$ cat src/rtl/decimal_input_entry_pkg.sv
// ============================================================================
// Module      : decimal_input_entry_pkg
// Description : Shared types and default parameters for the decimal keypad
//               entry block (state enumeration, debounce length, digit limit).
// Revision    : 1.0 - initial release
// ============================================================================
`default_nettype none
`timescale 1ns/1ps

package decimal_input_entry_pkg;

  // 10 ms of stable level at a 50 MHz system clock
  localparam int DEFAULT_DEBOUNCE_CYCLES = 500000;
  // 8 decimal digits always fit in 32 bits unsigned
  localparam int DEFAULT_MAX_DIGITS      = 8;

  typedef enum logic [1:0] {
    IDLE  = 2'd0,
    ENTRY = 2'd1,
    READY = 2'd2
  } state_t;

endpackage

`default_nettype wire

$ cat src/rtl/decimal_input_entry_if.sv
// ============================================================================
// Module      : decimal_input_entry_if
// Description : CPU-side handshake between an input instruction and the
//               keypad entry block.
// Ports       : FLAG_input  - CPU requests a value (master -> slave)
//               data_ack    - one-cycle consume pulse (master -> slave)
//               IO_input    - latched two's-complement value (slave -> master)
//               data_ready  - IO_input valid until acknowledged (slave -> master)
// Revision    : 1.0 - initial release
// ============================================================================
`default_nettype none
`timescale 1ns/1ps

interface decimal_input_entry_if;
  logic        FLAG_input;
  logic        data_ack;
  logic [31:0] IO_input;
  logic        data_ready;

  modport master (
    output FLAG_input,
    output data_ack,
    input  IO_input,
    input  data_ready
  );

  modport slave (
    input  FLAG_input,
    input  data_ack,
    output IO_input,
    output data_ready
  );
endinterface

`default_nettype wire

$ cat src/rtl/decimal_input_entry_key_debouncer.sv
// ============================================================================
// Module      : key_debouncer
// Description : 2-flop synchronizer, stable-level debouncer and press-pulse
//               generator for one raw active-low push button.
// Ports       : clock    - system clock
//               reset    - synchronous active-low reset
//               key_n_i  - raw bouncing active-low key
//               press_o  - one-cycle pulse on accepted 1->0 transition
// Revision    : 1.0 - initial release
// ============================================================================
`default_nettype none
`timescale 1ns/1ps

module key_debouncer
  import decimal_input_entry_pkg::*;
#(
  parameter int DEBOUNCE_CYCLES = DEFAULT_DEBOUNCE_CYCLES
) (
  input  wire logic clock,
  input  wire logic reset,
  input  wire logic key_n_i,
  output logic      press_o
);

  localparam int CNT_W = (DEBOUNCE_CYCLES > 1) ? $clog2(DEBOUNCE_CYCLES) : 1;
  localparam logic [CNT_W-1:0] CNT_LAST = CNT_W'(DEBOUNCE_CYCLES - 1);

  logic             sync1_q;
  logic             sync2_q;
  logic             stable_q;
  logic             stable_d;
  logic [CNT_W-1:0] cnt_q;
  logic [CNT_W-1:0] cnt_d;
  logic             press_q;

  // The counter tracks how many consecutive cycles the synchronized level has
  // disagreed with the stable level; any agreeing cycle restarts the run.
  always_comb begin
    stable_d = stable_q;
    cnt_d    = '0;
    if (sync2_q != stable_q) begin
      if (cnt_q == CNT_LAST) begin
        stable_d = sync2_q;
      end else begin
        cnt_d = cnt_q + 1'b1;
      end
    end
  end

  always_ff @(posedge clock) begin
    if (!reset) begin
      sync1_q  <= 1'b1;
      sync2_q  <= 1'b1;
      stable_q <= 1'b1;
      cnt_q    <= '0;
      press_q  <= 1'b0;
    end else begin
      sync1_q  <= key_n_i;
      sync2_q  <= sync1_q;
      stable_q <= stable_d;
      cnt_q    <= cnt_d;
      // Only the falling edge of the stable level is a press
      press_q  <= stable_q & ~stable_d;
    end
  end

  assign press_o = press_q;

endmodule

`default_nettype wire

$ cat src/rtl/decimal_input_entry.sv
// ============================================================================
// Module      : decimal_input_entry
// Description : Decimal keypad entry for a CPU input instruction. Debounced
//               digit/enter/clear keys build an unsigned magnitude which is
//               latched as a signed two's-complement value on enter.
// Ports       : clock, reset      - system clock, sync active-low reset
//               digit_sw, sign_sw - BCD digit and sign switches
//               key_digit/enter/clear - raw active-low push buttons
//               bus (slave)       - FLAG_input/data_ack/IO_input/data_ready
//               entry_value       - running unsigned magnitude
//               digit_count       - digits accepted in current entry
// Revision    : 1.0 - initial release
// ============================================================================
`default_nettype none
`timescale 1ns/1ps

module decimal_input_entry
  import decimal_input_entry_pkg::*;
#(
  parameter int DEBOUNCE_CYCLES = DEFAULT_DEBOUNCE_CYCLES,
  parameter int MAX_DIGITS      = DEFAULT_MAX_DIGITS
) (
  input  wire logic           clock,
  input  wire logic           reset,
  input  wire logic [3:0]     digit_sw,
  input  wire logic           sign_sw,
  input  wire logic           key_digit,
  input  wire logic           key_enter,
  input  wire logic           key_clear,
  decimal_input_entry_if.slave bus,
  output logic [31:0]         entry_value,
  output logic [3:0]          digit_count
);

  localparam logic [3:0] MAX_D = 4'(MAX_DIGITS);

  logic        dig_ev;
  logic        ent_ev;
  logic        clr_ev;

  state_t      state_q;
  logic [31:0] entry_value_q;
  logic [3:0]  digit_count_q;
  logic [31:0] io_q;
  logic        ready_q;

  key_debouncer #(.DEBOUNCE_CYCLES(DEBOUNCE_CYCLES)) u_deb_digit (
    .clock   (clock),
    .reset   (reset),
    .key_n_i (key_digit),
    .press_o (dig_ev)
  );

  key_debouncer #(.DEBOUNCE_CYCLES(DEBOUNCE_CYCLES)) u_deb_enter (
    .clock   (clock),
    .reset   (reset),
    .key_n_i (key_enter),
    .press_o (ent_ev)
  );

  key_debouncer #(.DEBOUNCE_CYCLES(DEBOUNCE_CYCLES)) u_deb_clear (
    .clock   (clock),
    .reset   (reset),
    .key_n_i (key_clear),
    .press_o (clr_ev)
  );

  always_ff @(posedge clock) begin
    if (!reset) begin
      state_q       <= IDLE;
      entry_value_q <= '0;
      digit_count_q <= '0;
      io_q          <= '0;
      ready_q       <= 1'b0;
    end else begin
      case (state_q)
        IDLE: begin
          if (bus.FLAG_input) begin
            state_q       <= ENTRY;
            entry_value_q <= '0;
            digit_count_q <= '0;
          end
        end
        ENTRY: begin
          // Losing the request abandons the entry before any key is honoured
          if (!bus.FLAG_input) begin
            state_q       <= IDLE;
            entry_value_q <= '0;
            digit_count_q <= '0;
          end else if (clr_ev) begin
            entry_value_q <= '0;
            digit_count_q <= '0;
          end else if (ent_ev) begin
            // Two's-complement negate; a zero magnitude stays zero
            io_q    <= sign_sw ? (~entry_value_q + 32'd1) : entry_value_q;
            ready_q <= 1'b1;
            state_q <= READY;
          end else if (dig_ev && (digit_sw <= 4'd9) && (digit_count_q < MAX_D)) begin
            entry_value_q <= (entry_value_q * 32'd10) + {28'd0, digit_sw};
            digit_count_q <= digit_count_q + 4'd1;
          end
        end
        READY: begin
          if (bus.data_ack) begin
            ready_q <= 1'b0;
            state_q <= IDLE;
          end
        end
        default: begin
          state_q <= IDLE;
        end
      endcase
    end
  end

  assign bus.IO_input   = io_q;
  assign bus.data_ready = ready_q;
  assign entry_value    = entry_value_q;
  assign digit_count    = digit_count_q;

endmodule

`default_nettype wire

$ cat src/flat_wrapper.sv
// flat-port wrapper written by rule: the top's interface ports become plain ports
module decimal_input_entry_flat import decimal_input_entry_pkg::*;
#(
  parameter int DEBOUNCE_CYCLES = DEFAULT_DEBOUNCE_CYCLES,
  parameter int MAX_DIGITS      = DEFAULT_MAX_DIGITS
)
  (clock, reset, digit_sw, sign_sw, key_digit, key_enter, key_clear, entry_value, digit_count, bus_FLAG_input, bus_data_ack, bus_IO_input, bus_data_ready);
  decimal_input_entry_if bus_i ();
  input  wire logic clock;
  input  wire logic reset;
  input  wire logic [3:0] digit_sw;
  input  wire logic sign_sw;
  input  wire logic key_digit;
  input  wire logic key_enter;
  input  wire logic key_clear;
  output logic [31:0] entry_value;
  output logic [3:0] digit_count;
  input wire logic [$bits(bus_i.FLAG_input)-1:0] bus_FLAG_input;
  input wire logic [$bits(bus_i.data_ack)-1:0] bus_data_ack;
  output wire logic [$bits(bus_i.IO_input)-1:0] bus_IO_input;
  output wire logic [$bits(bus_i.data_ready)-1:0] bus_data_ready;
  assign bus_i.FLAG_input = bus_FLAG_input;
  assign bus_i.data_ack = bus_data_ack;
  assign bus_IO_input = bus_i.IO_input;
  assign bus_data_ready = bus_i.data_ready;
  decimal_input_entry #(.DEBOUNCE_CYCLES(DEBOUNCE_CYCLES), .MAX_DIGITS(MAX_DIGITS)) u_core (.clock(clock), .reset(reset), .digit_sw(digit_sw), .sign_sw(sign_sw), .key_digit(key_digit), .key_enter(key_enter), .key_clear(key_clear), .bus(bus_i), .entry_value(entry_value), .digit_count(digit_count));
endmodule
$ cat config.mk
export PLATFORM = asap7
export DESIGN_NAME = decimal_input_entry_flat
export DESIGN_NICKNAME = d
export VERILOG_FILES = /design/src/rtl/decimal_input_entry_pkg.sv /design/src/rtl/decimal_input_entry_if.sv /design/src/rtl/decimal_input_entry_key_debouncer.sv /design/src/rtl/decimal_input_entry.sv /design/src/flat_wrapper.sv
export SDC_FILE = /design/constraint.sdc
export NUM_CORES = 1
export LEC_CHECK = 0
export BUFFER_PORTS_ARGS = -buffer_cell BUFx2_ASAP7_75t_R
export CAP_MARGIN = 20
export CORE_AREA = 1 1 13 25
export CORNER = TC
export DETAILED_ROUTE_END_ITERATION = 7
export DIE_AREA = 0 0 14 26
export GPL_ROUTABILITY_DRIVEN = 0
export PLACE_DENSITY_LB_ADDON = 0.2
export SYNTH_ARGS = -nofsm -noshare
export SYNTH_HDL_FRONTEND = slang
export SYNTH_SLANG_ARGS = --single-unit
$ cat constraint.sdc
# times in ps, capacitances in fF
create_clock -name clock -period 540 [get_ports clock]
set_input_delay 27 -clock clock [delete_from_list [all_inputs] [get_ports clock]]
set_output_delay 27 -clock clock [all_outputs]
set_load 0.5 [all_outputs]
Yosys cells after proc, flatten, opt, wreduce, memory -nomap -nowiden
Cells that the tools add are included.
{"block": "totals", "ff_bits": 140, "input_bits": 12, "output_inout_bits": 69, "word_cells": 100}
{"block": "classes", "add_sub_neg": 6, "mul": 1, "order_cmp": 2, "n_eq_ne": 17, "n_mux": 30, "bitwise": 12, "n_reduce_logical": 12}
{"operator": "$mux W32", "count": 6}
{"operator": "$pmux W32 S2", "count": 1}
{"operator": "$add A19 B1 Y19 const B", "count": 3}
{"operator": "$eq A19 B19 Y1 const B", "count": 3}
{"operator": "$add A32 B1 Y32 const B", "count": 1}
{"operator": "$add A32 B4 Y32", "count": 1}
{"operator": "$mul A32 B3 Y31 const B", "count": 1}
{"operator": "$not A32 Y32", "count": 1}
{"operator": "$mux W4", "count": 5}
{"operator": "$reduce_and A4 Y1", "count": 3}
{"operator": "$mux W1", "count": 10}
{"operator": "$mux W2", "count": 5}
{"operator": "$ne A2 B2 Y1 const B", "count": 5}
{"operator": "$reduce_or A3 Y1", "count": 3}
{"operator": "$not A1 Y1", "count": 8}
{"operator": "$pmux W4 S2", "count": 1}
{"operator": "$ne A3 B3 Y1 const B", "count": 2}
{"operator": "$pmux W2 S3", "count": 1}
{"operator": "$reduce_and A5 Y1", "count": 1}
{"operator": "$add A4 B1 Y4 const B", "count": 1}
{"operator": "$le A4 B4 Y1 const B", "count": 1}
{"operator": "$lt A4 B4 Y1 const B", "count": 1}
{"operator": "$ne A4 B3 Y1 const B", "count": 1}
{"operator": "$ne A4 B4 Y1 const B", "count": 1}
{"operator": "other kinds (8)", "count": 14}

Longest topological paths before layout
Gate-level depths: netlist of run 1.
{"block": "logic_depth", "ltp_word": 8, "mapped_depth": 16, "mapped_depth_nobuf": 15}

Modules after synthesis
From an unflattened synthesis of run 1, not the netlist that was laid out.
{"block": "unflattened", "cells_unflattened": 1344, "area_unflattened_um2": 165.323}
{"module": "decimal_input_entry", "n_inst": 1, "cells_each": 992, "area_each_um2": 116.130, "seq_area_each_um2": 20.704}
{"module": "key_debouncer at u_core.u_deb_clear ...", "n_inst": 2, "cells_each": 119, "area_each_um2": 16.694, "seq_area_each_um2": 6.707}
{"module": "key_debouncer at u_core.u_deb_enter", "n_inst": 1, "cells_each": 114, "area_each_um2": 15.805, "seq_area_each_um2": 6.707}

Least setup slack after synthesis of run 1
No wires, ideal clock.
{"block": "synth_timing", "kind": "reg-to-reg", "startpoint": "register u_core.entry_value_q[3], in the netlist u_core.entry_value[3]", "endpoint": "register u_core.entry_value_q[31], in the netlist u_core.entry_value[31]", "setup_ps": 19.8, "t_arrival_ps": 536.6, "required_ps": 520.2, "slack_ps": -16.4, "path_stages_with_launch": 17, "path_buffers": 1, "period_less_slack_ps": 556.4, "path_cell_list": "DFFHQNx1 BUFx6f XNOR2x1 OR3x1 FAx1 INVx1 NAND2x1 AO22x2 OA21x2 OA221x2 XNOR2x1 AND5x1 AND5x1 AND5x2 AND5x1 XNOR2x2 OAI22x1"}
{"block": "synth_via", "elab_chain_cells": 7}
{"element": "start, declared", "line": "decimal_input_entry.sv:42", "text": "logic [31:0] entry_value_q;"}
{"element": "start signal, assigned", "line": "decimal_input_entry.sv:99", "text": "entry_value_q <= (entry_value_q * 32'd10) + {28'd0, digit_sw};"}
{"element": "$mul A32 B3 Y31", "line": "decimal_input_entry.sv:99"}
{"element": "$add A32 B4 Y32", "line": "decimal_input_entry.sv:99"}
{"element": "$mux W32", "line": "decimal_input_entry.sv:98", "text": "end else if (dig_ev && (digit_sw <= 4'd9) && (digit_count_q < MAX_D)) begin"}
{"element": "$mux W32", "line": "decimal_input_entry.sv:93", "text": "end else if (ent_ev) begin"}
{"element": "$mux W32", "line": "decimal_input_entry.sv:90", "text": "end else if (clr_ev) begin"}
{"element": "$mux W32", "line": "decimal_input_entry.sv:86", "text": "if (!bus.FLAG_input) begin"}
{"element": "$pmux W32 S2", "line": "decimal_input_entry.sv:76", "text": "case (state_q)"}
Every way passes these cells. The select of a mux whose other input is x is not followed.
A chain may end at the register's enable or synchronous reset.

Worst setup path in the final report of run 1
{"block": "layout_timing", "startpoint": "register u_core.entry_value_q[1], in the netlist u_core.entry_value[1]", "endpoint": "register u_core.entry_value_q[31], in the netlist u_core.entry_value[31]"}
The elaborated chain is that of the path after synthesis.

==> results of run 1 <==
## routing by layer
metal / vias up / share of wire (%) / GRT usage, %
M1: 4577 / - / -
M2: 6331 / 32 / 19.8
M3: 457 / 60 / 28.1
M4: 56 / 5.5 / 2.14
M5: 0 / 2.0 / 2.11
M6: 0 / 0 / 0
M7: - / 0 / 0
## synthesized netlist by cell type, types with 5 or more instances
library cell and count:
OAI21x1 27, OA21x2 26, OR3x1 84, AND4x1 38
INVx1 99, AO32x1 6, NOR2x1 38, XNOR2x2 90
AO21x1 62, DFFHQNx1 140, OR2x2 45, XOR2x2 46
AND3x1 107, BUFx2 56, NAND2x1 130, BUFx3 10
AOI21x1 11, AND5x1 6, MAJx2 9, AO221x1 7
OR5x1 5, BUFx6f 9, INVx2 12, AO22x1 25
OAI22x1 12, AND2x2 88, OA211x2 41, OR4x1 6
## worst max-delay path, stage by stage, from the launching register on
cell,delay (ps)
DFFHQNx1,63
XNOR2x1,31
OR3x1,23
FAx1,21
AO32x1,35
AO22x2,33
OA21x2,25
OA221x2,37
BUFx3,21
AO21x1,21
XNOR2x2,32
AND5x2,41
AND5x2,38
AND5x1,40
XNOR2x2,37
OAI22x1,14
## power groups by stage
stage                     Clock (mW)  Sequential [mW]  Combinational [mW]
after floorplan                    0            0.319              0.0119
after global placement             0            0.319              0.0148
after detailed placement           0            0.319              0.0148
after CTS                      0.445            0.311              0.0162
after global routing           0.455            0.311              0.0170
final                          0.443            0.311              0.0161
## cell type report
class	count	share of cell area (%)
clock buffers	27	4.31
clock inverters	4	0.214
inverters	112	2.90
multi-input cells	950	58.7
flip-flops and latches	140	23.1
well taps	176	2.90
repair buffers	169	7.91
## placed cells by master, fill, tap and decap left out, drive strengths merged, types with 6 or more instances in the layout
cell type / synthesis / layout
OA211: 41 / 41
NOR2: 38 / 38
AND5: 10 / 10
XNOR2: 94 / 94
OA21: 26 / 26
AND2: 88 / 88
NAND2: 130 / 130
AOI21: 11 / 11
AND4: 38 / 38
AO32: 6 / 6
OR3: 84 / 84
OR2: 45 / 45
AO22: 26 / 26
INV: 112 / 116
AND3: 109 / 109
OAI21: 27 / 27
OR4: 6 / 6
DFFHQN: 140 / 140
BUF: 78 / 196
AO221: 7 / 7
AO21: 63 / 63
OAI22: 12 / 12
XOR2: 48 / 48
MAJ: 9 / 9
## state kept, by name (all words and copies together) (netlist names), 2 cells and up
name and count:
u_core.entry_value 32, u_core.u_deb_enter.cnt_q 19, u_core.digit_count 4, u_core.u_deb_digit.cnt_q 19
u_core.bus.IO_input 32, u_core.state_q 2, u_core.u_deb_clear.cnt_q 19
## logic make-up (layout without fill, tap and decap cells)
kind of cell / after synthesis / count (layout)
compound gates: 239 / 239
buf+inv: 190 / 312
xor+xnor: 142 / 142
simple gates: 558 / 558
fa+ha+maj: 11 / 11
flops: 140 / 140
## worst max path at each step
stage               slack (ps)                   from                      to
global route               -12  u_core.entry_value[1]  u_core.entry_value[28]
global placement             7  u_core.entry_value[1]  u_core.entry_value[31]
detailed placement           5  u_core.entry_value[1]  u_core.entry_value[31]
floorplan                   -7  u_core.entry_value[3]  u_core.entry_value[31]
finish                     0.8  u_core.entry_value[1]  u_core.entry_value[31]
CTS                        0.6  u_core.entry_value[1]  u_core.entry_value[31]
## metrics by stage
stage / total power [mW] / setup WS [ps]
floorplan: 0.331 / -7.28
finish: 0.771 / 0.774
detailed placement: 0.334 / 4.96
global route: 0.783 / -12.3
global placement: 0.334 / 7.16
CTS: 0.773 / 0.561
## repair_timing
action,in CTS,in global routing
gates resized for setup,2,3
hold buffers,11,0
setup buffers,1,1
hold endpoints to repair,7,0
pin swaps,6,6
setup endpoints to repair,5,10
==> key figures, run 1 <==
Run status
  – Status: finished, final reports clean

Global routing
  – GRT Total Usage: 11.0%
  – Global-route wire length before repair: 5.19 mm
  – Largest net degree at the start of global routing: 67
  – GRT overflow: 0
  – Vias in the first global route: 10.8k

STA
  – Crit share post-route: 99.9%
  – Worst slew margin: 22.4%
  – Setup tns final: 0 ps
  – Worst Max-Slew Pin Slew: 248 ps
  – Worst Skew: 6.29 ps
  – Pins Over Slew Limit: 0
  – Fin. Hold Viols: 0
  – Fmax: 1.85 GHz
  – Crit path time final: 539 ps
  – Final setup viols: 0
  – RSZ-0062 raised after global routing: yes
  – Hold Slack: 1.80 ps

Worst setup path
  – Worst r2r path cells: 15
  – Req. time, crit path: 596 ps
  – Crit. End Element: flip-flop
  – Worst Path Max Fanout: 5
  – Setup slack, reg-to-reg: 0.8 ps
  – CP Class: flip-flop to flip-flop
  – CP Launch Type: flip-flop
  – Reg-to-reg critical path startpoint: u_core.entry_value[1]
  – Crit Reg-Reg Endpoint: u_core.entry_value[31]
  – Crit path DAT: 595 ps

Synthesis
  – XOR/XNOR share of the synthesized area: 14.6%
  – Post-synth cell types: 48
  – Top cell type's share of synthesized area: 26.1%
  – Asr flop ratio synth: 0%
  – Mapped cell area: 156 sq um
  – Adder-Cell Fraction of Synth Area: 1.02%
  – Post-synthesis compound-gate area fraction: 17.8%
  – Seq/Total Area, Yosys: 26.1%
  – Ranking of synthesized cells by area: DFFHQNx1 (26%), XNOR2x2 (9.2%), NAND2x1 (7.3%)
  – Synth area leader: DFFHQNx1
  – Combinational family with the most area after synthesis: simple AND/OR/NAND/NOR gates
  – Post-Syn Nets: 1,294
  – Seq cells post-synth: 140
  – Post-Syn Area per Cell: 0.122 sq um
  – Post-synth top flop: DFFHQNx1
  – Synth warn: 1
  – Synthesized instance count: 1,280
  – Simple-gate share of the synthesized area: 32.7%

Final layout
  – Final net count: 1,404
  – Footprint of the multi-input gates: 104 sq um
  – Final core occ: 62.3%
  – Area grow syn2layout: 13.1%
  – Share of cells above drive strength 1: 41.4%
  – Final instance area: 177 sq um
  – Post-Layout Cell Count: 1,578
  – N_diodes: 0
  – Register area: 40.8 sq um
  – Fill cells: 1,585

Power and ir drop
  – Comb pwr share: 2.1%
  – Peak VDD IR: 0.00274 V
  – Leak: 200 nW
  – Psw: 0.153 mW
  – Pwr dens: 4360 mW/mm^2
  – P_int: 0.618 mW
  – Clock Power Share: 57.5%
  – Flop pwr share: 40.4%
  – Switching part of the total: 19.8%

Routing
  – First-pass iteration count of the detailed router: 4
  – M4 wire len: 179 um
  – M3 WL post-DR: 1.98 mm
  – Avg Vias per Cell: 7.24
  – Initial DRC Count: 228
  – Antenna Nets Post-Route: 0
  – Wire per inst: 2.08 um
  – M2 Routed Length: 1.06 mm
  – DRC viols: 0
  – Via count: 11.4k
  – WL final: 3.28 mm

Job
  – Max Cap Violations: 0

Clock network
  – CTS tree: built
  – H-Tree Depth: 4
  – Max Root-Sink Buffers: 2
  – Clk slew on worst S/H paths: 12 ps
  – Worst-Skew Late Latency: 79 ps
  – Clock sink count: 140
  – CTS Buf Count: 17
  – CTS root buffer: BUFx8

Floorplanning
  – Core area: 284 sq um
  – Die area: 364 sq um
  – Die extent in y: 26 um
  – Starting density of the core: 55.1%
  – # IOs: 81
  – Site Rows: 88
  – Die X: 14 um

Placement
  – Placed cell areas: 168 sq um
  – Placed wire-length estimate: 2.61 mm
  – Placed cell count: 1,534
  – PortBufs: 80

Hold path
  – WHS Endpoint: u_core.u_deb_clear.sync2_q
  – Hold path startpoint: reset
  – Hold/Removal Path Class: primary input to flip-flop
  – Hold path depth: 2
Power figures use the tool's default switching activity.
==> run 2, diff against run 1 <==
HOLD_SLACK_MARGIN = 15.0   (was unset)
==> run 2 against run 1 <==
Net effect: the run now ends with setup timing unresolved; largest cell class unchanged; sequential power hardly changed; power hardly changed; cell count increased by 0.51%; wire length rose by 0.24%; clock skew down 0.30 ps.
==> key figures, run 2 (synthesized netlist as in run 1, its figures left out) <==
Clock network
  – Clk slew on worst S/H paths: 12 ps (about the same)
  – CTS Buf Count: 17 (unchanged)
  – Worst-Skew Late Latency: 78 ps (was 79 ps)
  – Max Root-Sink Buffers: 2 (unchanged)
  – Clock sink count: 140 (unchanged)
  – CTS tree: built (unchanged)
  – H-Tree Depth: 4 (unchanged)
  – CTS root buffer: BUFx8 (unchanged)

STA
  – Worst Max-Slew Pin Slew: 234 ps (was 248 ps)
  – RSZ-0062 raised after global routing: yes (unchanged)
  – Worst slew margin: 26.8% (was 22.4%)
  – Pins Over Slew Limit: 0 (unchanged)
  – Fmax: 1.85 GHz (about the same)
  – Hold Slack: 18.4 ps (was 1.80 ps)
  – Crit path time final: 540 ps (was 539 ps)
  – Crit share post-route: 100% (was 99.9%)
  – Fin. Hold Viols: 0 (unchanged)
  – Final worst setup slack: -0.445 ps (was 0.774 ps)
  – Final setup viols: 1 (was 0)
  – Worst Skew: 5.99 ps (was 6.29 ps)

Final layout
  – Post-Layout Cell Count: 1,586 (was 1,578)
  – Final net count: 1,412 (was 1,404)
  – Register area: 40.8 sq um (unchanged)
  – Final instance area: 177 sq um (about the same)
  – Share of cells above drive strength 1: 41.7% (was 41.4%)
  – Commonest non-fill, non-tap cell in the layout: DFFHQNx1 (unchanged)
  – Commonest cells after routing, fill and taps aside: DFFHQNx1 (140), NAND2x1 (130), AND3x1 (105) (unchanged)
  – Area grow syn2layout: 13.4% (was 13.1%)
  – Fill cells: 1,587 (was 1,585)
  – Footprint of the multi-input gates: 104 sq um (unchanged)
  – N_diodes: 0 (unchanged)

Placement
  – Placed wire-length estimate: 2.61 mm (unchanged)
  – Worst slack at placement: 4.96 ps (unchanged)
  – Placed cell count: 1,534 (unchanged)
  – PortBufs: 80 (unchanged)
  – Placed cell areas: 168 sq um (unchanged)

Power and ir drop
  – Leak: 201 nW (was 200 nW)
  – Pwr Total: 0.771 mW (about the same)
  – Flop pwr share: 40.4% (about the same)
  – Peak VDD IR: 0.00274 V (about the same)
  – Pwr dens: 4350 mW/mm^2 (was 4360 mW/mm^2)
  – Switching part of the total: 19.8% (about the same)
  – Psw: 0.152 mW (was 0.153 mW)
  – P_int: 0.618 mW (about the same)
  – Comb pwr share: 2.2% (was 2.1%)
  – Clock Power Share: 57.4% (was 57.5%)

Floorplanning
  – Site Rows: 88 (unchanged)
  – Die extent in y: 26 um (unchanged)
  – # IOs: 81 (unchanged)
  – Die area: 364 sq um (unchanged)
  – Die X: 14 um (unchanged)
  – Core area: 284 sq um (unchanged)
  – Starting density of the core: 55.1% (unchanged)

Global routing
  – Global-route wire length before repair: 5.20 mm (was 5.19 mm)
  – GRT Total Usage: 11.1% (was 11.0%)
  – GRT overflow: 0 (unchanged)
  – Vias in the first global route: 10.9k (was 10.8k)
  – Largest net degree at the start of global routing: 67 (unchanged)

Worst setup path
  – CP Class: flip-flop to flip-flop (unchanged)
  – Slowest-stage cell, CP: DFFHQNx1 (unchanged)
  – CP Launch Type: flip-flop (unchanged)
  – Crit. End Element: flip-flop (unchanged)
  – CP peak stage delay: 63 ps (about the same)
  – Crit path DAT: 596 ps (was 595 ps)
  – Family with the most delay on the worst path: compound AO/OA/AOI/OAI gates (unchanged)
  – Req. time, crit path: 596 ps (about the same)
  – Worst Path Max Fanout: 5 (unchanged)
  – CP Cell Sequence: XNOR2x1 > OR3x1 > FAx1 > AO32x1 > AO22x2 > OA21x2 > OA221x2 > BUFx3 > AO21x1 > XNOR2x2 > AND5x2 > AND5x2 > AND5x1 > XNOR2x2 > OAI22x1 (unchanged)
  – CP bufs+invs: 1 (unchanged)

Job
  – Max Cap Violations: 0 (unchanged)

Routing
  – Wire per inst: 2.08 um (about the same)
  – Via count: 11.5k (was 11.4k)
  – First-pass iteration count of the detailed router: 4 (unchanged)
  – DRC viols: 0 (unchanged)
  – WL final: 3.29 mm (was 3.28 mm)
  – Antenna Nets Post-Route: 0 (unchanged)
  – Initial DRC Count: 216 (was 228)
  – Avg Vias per Cell: 7.26 (was 7.24)

Hold path
  – Hold/Removal Path Class: primary input to flip-flop (unchanged)

Run status
  – Status: finished with violations (was finished, final reports clean)
  – Failing checks: setup timing
[run 2: area by class of cell]
type	count	area share, %
repair buffers	177	8.21
clock inverters	4	0.214
multi-input cells	950	58.5
clock buffers	27	4.29
flip-flops and latches	140	23.0
well taps	176	2.89
inverters	112	2.89
[run 2: worst min-delay path, delay by kind of cell]
family / cells / cell delay [ps]
buf+inv: 2 / 64
simple gates: 1 / 15
[run 2: repair_timing]
item,in CTS,in global routing
pin swaps,6,6
hold buffers,19,0
endpoints found under the setup margin,5,10
endpoints found under the hold margin,21,0
resized for setup,2,3
setup buffers,1,1
[run 2: final timing paths]
check                                                start                         end  cells past startpoint  slack (ps)
worst max-delay path                 u_core.entry_value[1]      u_core.entry_value[31]                     15        -0.4
worst min-delay path                                 reset  u_core.u_deb_clear.sync2_q                      3          18
worst max register to register       u_core.entry_value[1]      u_core.entry_value[31]                     15        -0.4
worst min register to register  u_core.u_deb_enter.sync1_q  u_core.u_deb_enter.sync2_q                      1          42
[run 2: per-stage QoR]
stage / setup TNS [ps] / utilization [%]
6_report: -0.445 / 62.6
5_1_grt: -58.9 / 62.6
4_1_cts: 0 / 62.4
3_5_place_dp: 0 / 59.1
3_3_place_gp: 0 / 59.1
2_1_floorplan: -7.91 / -
[run 2: metal layers]
layer  track usage (%)  routed length [um]  up-vias
M2                19.9                1060     6408
M3                28.2                1990      456
M1                   -                   -     4592
M4                2.14                 181       58
M7                   0                   0        -
M5                2.09                  63        0
M6                   0                   0        0
[run 2: power by group through the flow]
| stage | logic (mW) | registers [mW] | clock network [mW] |
|---|---|---|---|
| floorplan | 0.0119 | 0.319 | 0 |
| global placement | 0.0148 | 0.319 | 0 |
| detailed placement | 0.0148 | 0.319 | 0 |
| CTS | 0.0171 | 0.311 | 0.445 |
| global route | 0.0179 | 0.311 | 0.455 |
| finish | 0.0170 | 0.311 | 0.443 |
==> run 3, diff against run 2 <==
CTS_CLUSTER_DIAMETER = 30   (was unset)
HOLD_SLACK_MARGIN = unset   (was 15.0)
RECOVER_POWER = 50   (was unset)
==> run 3 against run 2 <==
Net effect: the flow finishes with violations (slew limit); sequential cell count unchanged; die area stayed put; worst hold slack worse by 17 ps; first-iteration DRC count up 4.6%; worst setup slack gained 1.1 ps; sequential power about the same; cell count decreased by 0.50%; combinational power shrank 5%; non-clock buffer count shrank 8; wire length decreased by 0.30%; utilization decreased by 0.32 points; largest cell class unchanged.
==> key figures, run 3 (synthesized netlist as in run 1, its figures left out) <==
Final layout
  – Commonest non-fill, non-tap cell in the layout: DFFHQNx1 (unchanged)
  – Commonest cells after routing, fill and taps aside: DFFHQNx1 (140), NAND2x1 (130), INVx1 (106) (was DFFHQNx1 (140), NAND2x1 (130), AND3x1 (105))
  – Final net count: 1,404 (was 1,412)
  – Area grow syn2layout: 12.8% (was 13.4%)
  – Share of cells above drive strength 1: 40.8% (was 41.7%)
  – N_diodes: 0 (unchanged)
  – Final core occ: 62.2% (was 62.6%)

Global routing
  – Grt M3 use: 28.1% (was 28.2%)
  – M4 Track Usage GR: 2.14% (unchanged)
  – Global routing's busiest layer: M3 (unchanged)
  – GRT Total Usage: 11.0% (was 11.1%)
  – GRT overflow: 0 (unchanged)
  – Largest net degree at the start of global routing: 67 (unchanged)
  – Vias in the first global route: 10.8k (was 10.9k)
  – Global-route wire length before repair: 5.19 mm (was 5.20 mm)
  – GR Layer Usage M2: 19.8% (was 19.9%)

Clock network
  – Worst-Skew Late Latency: 78 ps (about the same)
  – Clock sink count: 140 (unchanged)
  – CTS Buf Count: 17 (unchanged)
  – Max Root-Sink Buffers: 2 (unchanged)
  – CTS root buffer: BUFx8 (unchanged)
  – H-Tree Depth: 4 (unchanged)
  – Clk slew on worst S/H paths: 12 ps (about the same)
  – CTS tree: built (unchanged)

Floorplanning
  – Site Rows: 88 (unchanged)
  – Die X: 14 um (unchanged)
  – Die area: 364 sq um (unchanged)
  – Die extent in y: 26 um (unchanged)
  – # IOs: 81 (unchanged)
  – Starting density of the core: 55.1% (unchanged)
  – Core area: 284 sq um (unchanged)

Worst setup path
  – CP peak stage delay: 57 ps (was 63 ps)
  – CP bufs+invs: 2 (was 1)
  – Slowest-stage cell, CP: DFFHQNx1 (unchanged)
  – Family with the most delay on the worst path: simple AND/OR/NAND/NOR gates (was compound AO/OA/AOI/OAI gates)
  – Crit path DAT: 595 ps (was 596 ps)
  – Worst Path Max Fanout: 17 (was 5)
  – Req. time, crit path: 596 ps (about the same)
  – Crit. End Element: flip-flop (unchanged)
  – CP Launch Type: flip-flop (unchanged)
  – CP Cell Sequence: BUFx2 > NOR2x1 > AO21x1 > AND2x2 > OR4x1 > OA221x2 > BUFx3 > AO21x1 > XNOR2x2 > AND5x2 > AND5x2 > AND5x1 > XNOR2x2 > OAI22x1 (was XNOR2x1 > OR3x1 > FAx1 > AO32x1 > AO22x2 > OA21x2 > OA221x2 > BUFx3 > AO21x1 > XNOR2x2 > AND5x2 > AND5x2 > AND5x1 > XNOR2x2 > OAI22x1)
  – CP Class: flip-flop to flip-flop (unchanged)

STA
  – RSZ-0062 raised after global routing: yes (unchanged)
  – Crit share post-route: 99.9% (was 100%)
  – Crit path time final: 539 ps (was 540 ps)
  – Worst Max-Slew Pin Slew: 330 ps (was 234 ps)
  – Final setup viols: 0 (was 1)
  – Fin. Hold Viols: 0 (unchanged)
  – Worst Skew: 6.08 ps (was 5.99 ps)
  – Fmax: 1.85 GHz (about the same)
  – Hold Slack: 1.08 ps (was 18.4 ps)
  – Worst slew margin: -3.01% (was 26.8%)
  – Pins Over Slew Limit: 32 (was 0)

Run status
  – Failing checks: slew limit (was setup timing)
  – Status: finished with violations (unchanged)

Placement
  – PortBufs: 80 (unchanged)
  – Placed wire-length estimate: 2.61 mm (unchanged)

Job
  – Max Cap Violations: 0 (unchanged)

Power and ir drop
  – Peak VDD IR: 0.00274 V (about the same)
  – Flop pwr share: 40.4% (about the same)
  – Psw: 0.153 mW (was 0.152 mW)
  – Switching part of the total: 19.8% (about the same)
  – P_int: 0.618 mW (about the same)
  – Pwr dens: 4370 mW/mm^2 (was 4350 mW/mm^2)
  – Clock Power Share: 57.5% (was 57.4%)
  – Leak: 199 nW (was 201 nW)
  – Comb pwr share: 2.1% (was 2.2%)

Routing
  – WL final: 3.28 mm (was 3.29 mm)
  – Antenna Nets Post-Route: 0 (unchanged)
  – Avg Vias per Cell: 7.17 (was 7.26)
  – Wire per inst: 2.08 um (about the same)
  – DRC viols: 0 (unchanged)
  – Via count: 11.3k (was 11.5k)
  – Initial DRC Count: 226 (was 216)
  – First-pass iteration count of the detailed router: 4 (unchanged)

Hold path
  – Hold/Removal Path Class: primary input to flip-flop (unchanged)
==> run 3: layer usage <==
| metal | routed length (um) | vias to the layer above | share of wire [%] |
|---|---|---|---|
| M6 | 0 | 0 | 0 |
| M2 | 1060 | 6257 | 32 |
| M3 | 1990 | 431 | 61 |
| M5 | 63 | 0 | 1.9 |
| M1 | - | 4576 | - |
| M7 | 0 | - | 0 |
| M4 | 173 | 50 | 5.3 |
==> run 3: repair_timing <==
| item | 4_1_cts | 5_1_grt |
|---|---|---|
| setup buffers | 1 | 1 |
| gates resized for setup | 2 | 3 |
| endpoints found under the setup margin | 5 | 10 |
| endpoints found under the hold margin | 7 | 0 |
| hold buffers | 11 | 0 |
| pin swaps | 6 | 6 |
==> run 3: power groups by stage <==
stage	registers (mW)	logic, mW	clock network (mW)
6_report	0.311	0.0161	0.443
4_1_cts	0.311	0.0162	0.445
3_5_place_dp	0.319	0.0148	0
5_1_grt	0.311	0.0170	0.455
3_3_place_gp	0.319	0.0148	0
2_1_floorplan	0.319	0.0119	0
==> run 3: through the flow <==
stage,cell area [sq um],setup TNS [ps],power (mW),std cells,setup WS (ps)
floorplan,156,-7.91,0.331,1280,-7.28
global placement,168,0,0.334,1534,7.16
detailed placement,168,0,0.334,1534,4.96
CTS,176,0,0.773,1577,0.561
global route,176,-58.9,0.783,1578,-12.3
finish,176,0,0.770,1578,0.669
==> run 3: area by class of cell <==
cell class | instances | area (sq um)
fill | 1590 | 107
multi-input combinational | 950 | 104
sequential | 140 | 40.8
timing repair buffer | 169 | 13.8
clock buffer | 27 | 7.61
tap | 176 | 5.13
inverter | 112 | 5.02
clock inverter | 4 | 0.379
==> run 3: worst paths after layout <==
check | start | end | slack (ps) | depth (start not counted)
worst max-delay path | u_core.entry_value[7] | u_core.entry_value[31] | 0.7 | 14
worst min register to register | u_core.u_deb_digit.sync1_q | u_core.u_deb_digit.sync2_q | 42 | 1
worst max register to register | u_core.entry_value[7] | u_core.entry_value[31] | 0.7 | 14
worst min-delay path | reset | u_core.u_deb_clear.sync2_q | 1 | 2
